<file path="src/rtl/touch_event_sched.sv">
`default_nettype none
// ============================================================================
// touch_event_sched: debounces touch contacts into keypad pulses and EQ gains.
// Rev 1.0 -- optional TOUCH_AUTOREPEAT_EN adds held-button auto-repeat.
// ============================================================================
module touch_event_sched #(
    parameter logic [11:0] BTN_X0   = 12'd40,
    parameter logic [11:0] BTN_Y0   = 12'd300,
    parameter int          BTN_WSH  = 6,
    parameter logic [11:0] SLD_X0   = 12'd420,
    parameter logic [11:0] SLD_Y0   = 12'd60,
    parameter int          SLD_WSH  = 6,
    parameter int          SLD_HSH  = 5,
    parameter logic [15:0] DEB_CYC  = 16'd2000,
    parameter logic [15:0] REL_CYC  = 16'd2000,
    parameter logic [2:0]  GAIN_RST = 3'd3
) (
    input  logic        clk,
    input  logic        rst,
    input  logic        touch_act,
    input  logic        update,
    input  logic [11:0] touch_x,
    input  logic [11:0] touch_y,
    output logic [11:0] btn_pulse,
    output logic [2:0]  gain_one,
    output logic [2:0]  gain_two,
    output logic [2:0]  gain_three,
    output logic [2:0]  gain_four,
    output logic [2:0]  gain_five,
    output logic [2:0]  gain_six,
    output logic        gain_upd,
    output logic        busy
);

    typedef enum logic [2:0] {
        IDLE     = 3'd0,
        DEBOUNCE = 3'd1,
        CLASSIFY = 3'd2,
        BTN_HOLD = 3'd3,
        SLD_DRAG = 3'd4,
        RELEASE  = 3'd5
    } state_t;

    state_t      state;
    logic [15:0] cnt;
    logic [11:0] cx;
    logic [11:0] cy;
    logic [2:0]  band;
    logic [2:0]  gain [6];

`ifdef TOUCH_AUTOREPEAT_EN
    localparam logic [15:0] REP_DLY = 16'd25000;
    localparam logic [15:0] REP_CYC = 16'd10000;
    logic [15:0] rep_cnt;
    logic        rep_first;
    logic [3:0]  btn_held;
    logic [15:0] rep_lim;
    assign rep_lim = rep_first ? (REP_DLY - 16'd1) : (REP_CYC - 16'd1);
`endif

    // 13-bit differences: bit 12 set means the coordinate is left/above the region
    logic [12:0] bdx, bdy, sdx, sdy, ddy;
    logic [11:0] bcol, brow, sband, slvl, dlvl;
    logic        btn_hit, sld_hit;
    logic [3:0]  btn_idx;
    logic [2:0]  cls_gain, drag_gain;

    assign bdx = {1'b0, cx} - {1'b0, BTN_X0};
    assign bdy = {1'b0, cy} - {1'b0, BTN_Y0};
    assign sdx = {1'b0, cx} - {1'b0, SLD_X0};
    assign sdy = {1'b0, cy} - {1'b0, SLD_Y0};
    assign ddy = {1'b0, touch_y} - {1'b0, SLD_Y0};

    assign bcol  = bdx[11:0] >> BTN_WSH;
    assign brow  = bdy[11:0] >> BTN_WSH;
    assign sband = sdx[11:0] >> SLD_WSH;
    assign slvl  = sdy[11:0] >> SLD_HSH;
    assign dlvl  = ddy[11:0] >> SLD_HSH;

    assign btn_hit  = !bdx[12] && !bdy[12] && (bcol < 12'd4) && (brow < 12'd3);
    assign sld_hit  = !sdx[12] && !sdy[12] && (sband < 12'd6) && (slvl < 12'd8);
    assign btn_idx  = {brow[1:0], bcol[1:0]};
    assign cls_gain = 3'd7 - slvl[2:0];

    // Dragging clamps instead of rejecting: above the area is max gain, below is zero
    assign drag_gain = ddy[12]         ? 3'd7 :
                       (dlvl < 12'd8) ? (3'd7 - dlvl[2:0]) : 3'd0;

    always_ff @(posedge clk or posedge rst) begin
        if (rst) begin
            state     <= IDLE;
            cnt       <= '0;
            cx        <= '0;
            cy        <= '0;
            band      <= '0;
            btn_pulse <= '0;
            gain_upd  <= 1'b0;
            for (int i = 0; i < 6; i++) gain[i] <= GAIN_RST;
`ifdef TOUCH_AUTOREPEAT_EN
            rep_cnt   <= '0;
            rep_first <= 1'b1;
            btn_held  <= '0;
`endif
        end else begin
            btn_pulse <= '0;
            gain_upd  <= 1'b0;
            if (update) begin
                cx <= touch_x;
                cy <= touch_y;
            end
            case (state)
                IDLE: begin
                    if (touch_act && update) begin
                        state <= DEBOUNCE;
                        cnt   <= '0;
                    end
                end
                DEBOUNCE: begin
                    if (!touch_act)
                        state <= IDLE;
                    else if (cnt == DEB_CYC - 16'd1)
                        state <= CLASSIFY;
                    else
                        cnt <= cnt + 16'd1;
                end
                CLASSIFY: begin
                    if (btn_hit) begin
                        btn_pulse <= 12'd1 << btn_idx;
                        state     <= BTN_HOLD;
`ifdef TOUCH_AUTOREPEAT_EN
                        rep_cnt   <= '0;
                        rep_first <= 1'b1;
                        btn_held  <= btn_idx;
`endif
                    end else if (sld_hit) begin
                        band               <= sband[2:0];
                        gain[sband[2:0]]   <= cls_gain;
                        gain_upd           <= (gain[sband[2:0]] != cls_gain);
                        state              <= SLD_DRAG;
                    end else begin
                        state <= RELEASE;
                        cnt   <= '0;
                    end
                end
                BTN_HOLD: begin
                    if (!touch_act) begin
                        state <= RELEASE;
                        cnt   <= '0;
                    end
`ifdef TOUCH_AUTOREPEAT_EN
                    else if (rep_cnt == rep_lim) begin
                        btn_pulse <= 12'd1 << btn_held;
                        rep_cnt   <= '0;
                        rep_first <= 1'b0;
                    end else begin
                        rep_cnt <= rep_cnt + 16'd1;
                    end
`endif
                end
                SLD_DRAG: begin
                    if (update) begin
                        gain[band] <= drag_gain;
                        gain_upd   <= (gain[band] != drag_gain);
                    end
                    if (!touch_act) begin
                        state <= RELEASE;
                        cnt   <= '0;
                    end
                end
                RELEASE: begin
                    if (touch_act)
                        cnt <= '0;
                    else if (cnt == REL_CYC - 16'd1)
                        state <= IDLE;
                    else
                        cnt <= cnt + 16'd1;
                end
                default: state <= IDLE;
            endcase
        end
    end

    assign gain_one   = gain[0];
    assign gain_two   = gain[1];
    assign gain_three = gain[2];
    assign gain_four  = gain[3];
    assign gain_five  = gain[4];
    assign gain_six   = gain[5];
    assign busy       = (state != IDLE);

endmodule
`default_nettype wire

</file>
<file path="config.mk">
export PLATFORM = ihp-sg13g2
export DESIGN_NAME = touch_event_sched
export DESIGN_NICKNAME = d
export VERILOG_FILES = /design/src/rtl/touch_event_sched.sv
export SDC_FILE = /design/constraint.sdc
export NUM_CORES = 1
export LEC_CHECK = 0
export BUFFER_PORTS_ARGS = -buffer_cell sg13g2_buf_2
export CAP_MARGIN = 20
export CORE_UTILIZATION = 35
export CTS_CLUSTER_SIZE = 4
export DETAILED_ROUTE_END_ITERATION = 7
export PLACE_DENSITY_LB_ADDON = 0.1
export SETUP_SLACK_MARGIN = 0.05
export SYNTH_ARGS = -nofsm -noshare
export SYNTH_HDL_FRONTEND = slang
export SYNTH_SLANG_ARGS = --single-unit
</file>
<file path="constraint.sdc">
create_clock -name clk -period 2.4 [get_ports clk]
set_input_delay 0.24 -clock clk [delete_from_list [all_inputs] [get_ports clk]]
set_output_delay 0.24 -clock clk [all_outputs]
set_load 0.03 [all_outputs]
</file>
==> results.toml <==
[cts]
cts.path.max_buffers = 2
cts_root_buf = "buf_8"
cts_buffers = 17
clkTransAtPathRegs_ps = 30
holdBufCountCts = 0
cts_resized = 0
postCtsSetupBuffers = 0
cts_sinks = 73
htreeDepth = 4
cts_tree = "done"
clk_latency_ps = 300

[hold_path]
hold_start = "touch_x[8]"
min_to = "cx[8]"
hold_class = "in -> reg"
whs_path_depth = 3

[power_and_ir_drop]
p_int_mw = 2.77
p_seq_frac = 0.504
switchingPower_mw = 0.599
switching_share = 0.178
ir_drop_mv = 7.20
p_per_area_nw_per_um2 = 364
p_comb_frac = 0.070
leakage_nw = 865
total_power_mw = 3.37
p_clk_frac = 0.426

[global_route]
grt_max_degree = 17
grt_pass1_wl_mm = 27.3
antenna_found_initial = 0
grtUsageTotal = 0.0697
grt_pass1_vias = 4109
grt_overflow = 0

[worst_setup_path]
crit_family = "compound AO/OA/AOI/OAI gates"
rr_worst_depth = 8
cp-start-kind = "flop"
reg2reg_from = "cx[3]"
worstPathRequired_ps = 2580
r2r-end = "cnt[10]"
critPathKind = "reg -> reg"
max_stage_delay_ps = 320
rrSetupSlack_ps = 540
critPathLaunch = "cx[3]"
crit_chain = "o21ai_1 > nand3_1 > a221oi_1 > a21oi_1 > a22oi_1 > buf_1 > a21o_1 > a21o_1"
crit_arrival_ps = 2040
endpoint_kind = "flop"
slowest_stage = "o21ai_1"
critPathBufInv = 1
cp_max_fo = 8
critPathMostFrequentCell = "a21o_1"

[floorplan]
std_cell_rows = 39
tap_cells = 0
die-area_um2 = 35000
coreArea_um2 = 22400
io_pins = 60
initial_utilization = 0.362
die_h_um = 187
die-width_um = 187

[place]
dp_slack_ps = 545
dpl_cell_area_um2 = 8470
numPortBuffers = 55
dp_cells = 570
hpwl_mm = 13.6
place.gp.congestion = 0.497

[layout]
design_area_um2 = 9260
num_antenna_cells = 0
layout.nets = 617
syn_to_final_growth_pct = 14.2
fillers = 1405
final_cells = 594
drive_above_1_share = 0.145

[route]
drtIter0Drc = 202
drc = 0
routed_wl_mm = 17.4
antenna_left = 0
first_pass_iters = 4
vias = 3935
viasPerCell = 6.62
avgRoutedWirePerCell_um = 29.3

[timing]
fin_crit_sh = 0.775
tns_ps = 0
fmax_mhz = 538
tightest_slew_ps = 390
final-hold-violation-count = 0
drv_slew = 0
skew_ps = 6.83
max-slew-margin-rel = 0.844
min_period_ps = 1860
setup_viol = 0
drv_fanout = 1
setup_slack_ps = 540
rsz0062_at_grt = "false"

[synthesis]
ys.flop_type = "dfrbpq_1"
yosysWarnings = 1
synth_seq_cells = 73
synth_seq_area_share = 0.441
synth_cells = 516
syn-num-nets = 544
synthesis.area_um2 = 8100
avgSynthCellArea_um2 = 15.7
synth.distinct_cells = 38

[status]
status = "complete, but fails checks"
failed_checks = "fanout limit"

[job]
drv_cap = 0
## how the worst max path moves through the flow
stage                     endpoint  slack, ps  cells past startpoint
after CTS                  cnt[10]        550                      8
final                      cnt[10]        540                      8
after floorplan            band[0]        680                      1
after global placement     cnt[10]        540                      8
after detailed placement   cnt[10]        550                      8
after global routing       cnt[10]        340                      8
## power groups by stage
stage | Clock [mW] | Sequential [mW] | Combinational [mW]
2_1_floorplan | 0 | 1.70 | 0.192
3_3_place_gp | 0 | 1.71 | 0.231
3_5_place_dp | 0 | 1.71 | 0.233
4_1_cts | 1.46 | 1.70 | 0.234
5_1_grt | 1.51 | 1.70 | 0.260
6_report | 1.44 | 1.70 | 0.234
## flip-flops by register name, indices dropped and copies added, names as in the netlist, 3 cells and up
signal / cells
state: 3
gain_five: 3
gain_four: 3
gain_six: 3
band: 3
gain_one: 3
cy: 10
btn_pulse: 12
gain_two: 3
cnt: 16
cx: 10
gain_three: 3
## logic make-up (layout without fill, tap and decap cells)
group | after synthesis | after routing | share of synthesized area
and+or+nand+nor | 196 | 196 | 0.219
AOI/OAI and AO/OA | 131 | 131 | 0.158
DFF | 73 | 73 | 0.441
buffers and inverters | 65 | 143 | 0.0667
muxes | 40 | 40 | 0.0947
xor gates and xnor gates | 11 | 11 | 0.0197
## layout by cell type (no fill, tap or decap), types with 11 or more instances in the layout
cell type,synthesis,layout
a22oi_1,24,24
buf_1,18,30
buf_16,0,16
nor3_1,12,12
nor2_1,39,39
o21ai_1,61,61
dfrbpq_1,73,73
mux2_1,37,37
nand2_1,44,44
nand4_1,11,11
nand3_1,20,20
and2_1,18,18
buf_2,4,55
a21oi_1,33,33
inv_1,32,39
## synth_stat cells, types with 4 or more instances
| cell | instances | area share |
|---|---|---|
| dfrbpq_1 | 73 | 0.44 |
| o21ai_1 | 61 | 0.068 |
| nand2_1 | 44 | 0.039 |
| nor2_1 | 39 | 0.035 |
| mux2_1 | 37 | 0.083 |
| a21oi_1 | 33 | 0.037 |
| inv_1 | 32 | 0.021 |
| a22oi_1 | 24 | 0.032 |
| nand3_1 | 20 | 0.022 |
| and2_1 | 18 | 0.020 |
| buf_1 | 18 | 0.016 |
| nor3_1 | 12 | 0.013 |
| nand4_1 | 11 | 0.015 |
| a21o_1 | 10 | 0.016 |
| nor2b_1 | 9 | 0.010 |
| nand2b_1 | 7 | 0.0078 |
| xnor2_1 | 7 | 0.013 |
| buf_8 | 6 | 0.017 |
| and3_1 | 5 | 0.0078 |
| or2_1 | 5 | 0.0056 |
| or3_1 | 5 | 0.0078 |
| buf_2 | 4 | 0.0045 |
| nor2_2 | 4 | 0.0054 |
| nor4_1 | 4 | 0.0054 |
| or4_1 | 4 | 0.0072 |
| xor2_1 | 4 | 0.0072 |
## metrics by stage
step | hold WS (ps) | util
after floorplan | 270 | -
after global placement | 291 | 0.379
after detailed placement | 299 | 0.379
after CTS | 94.9 | 0.414
after global routing | 103 | 0.414
final | 114 | 0.414
## worst min-delay path: cells and delay by family
family / cells / cell delay [ps]
compound gates: 1 / 40
buf+inv: 1 / 60
simple gates: 1 / 40
## metal layers
layer / up-vias / GRT usage / routed length [um]
Metal1: 2018 / - / -
Metal2: 1855 / 0.156 / 8350
Metal3: 62 / 0.126 / 8750
Metal4: 0 / 0 / 275
Metal5: - / 0 / 0
## area by class of cell
type | instances | area [um^2] | area share
timing repair buffer | 85 | 717 | 0.0774
clock inverter | 7 | 38.1 | 0.00412
clock buffer | 17 | 749 | 0.0809
multi-input combinational | 378 | 3990 | 0.431
inverter | 34 | 189 | 0.0204
sequential | 73 | 3580 | 0.386
(Power assumes the default switching activity.)
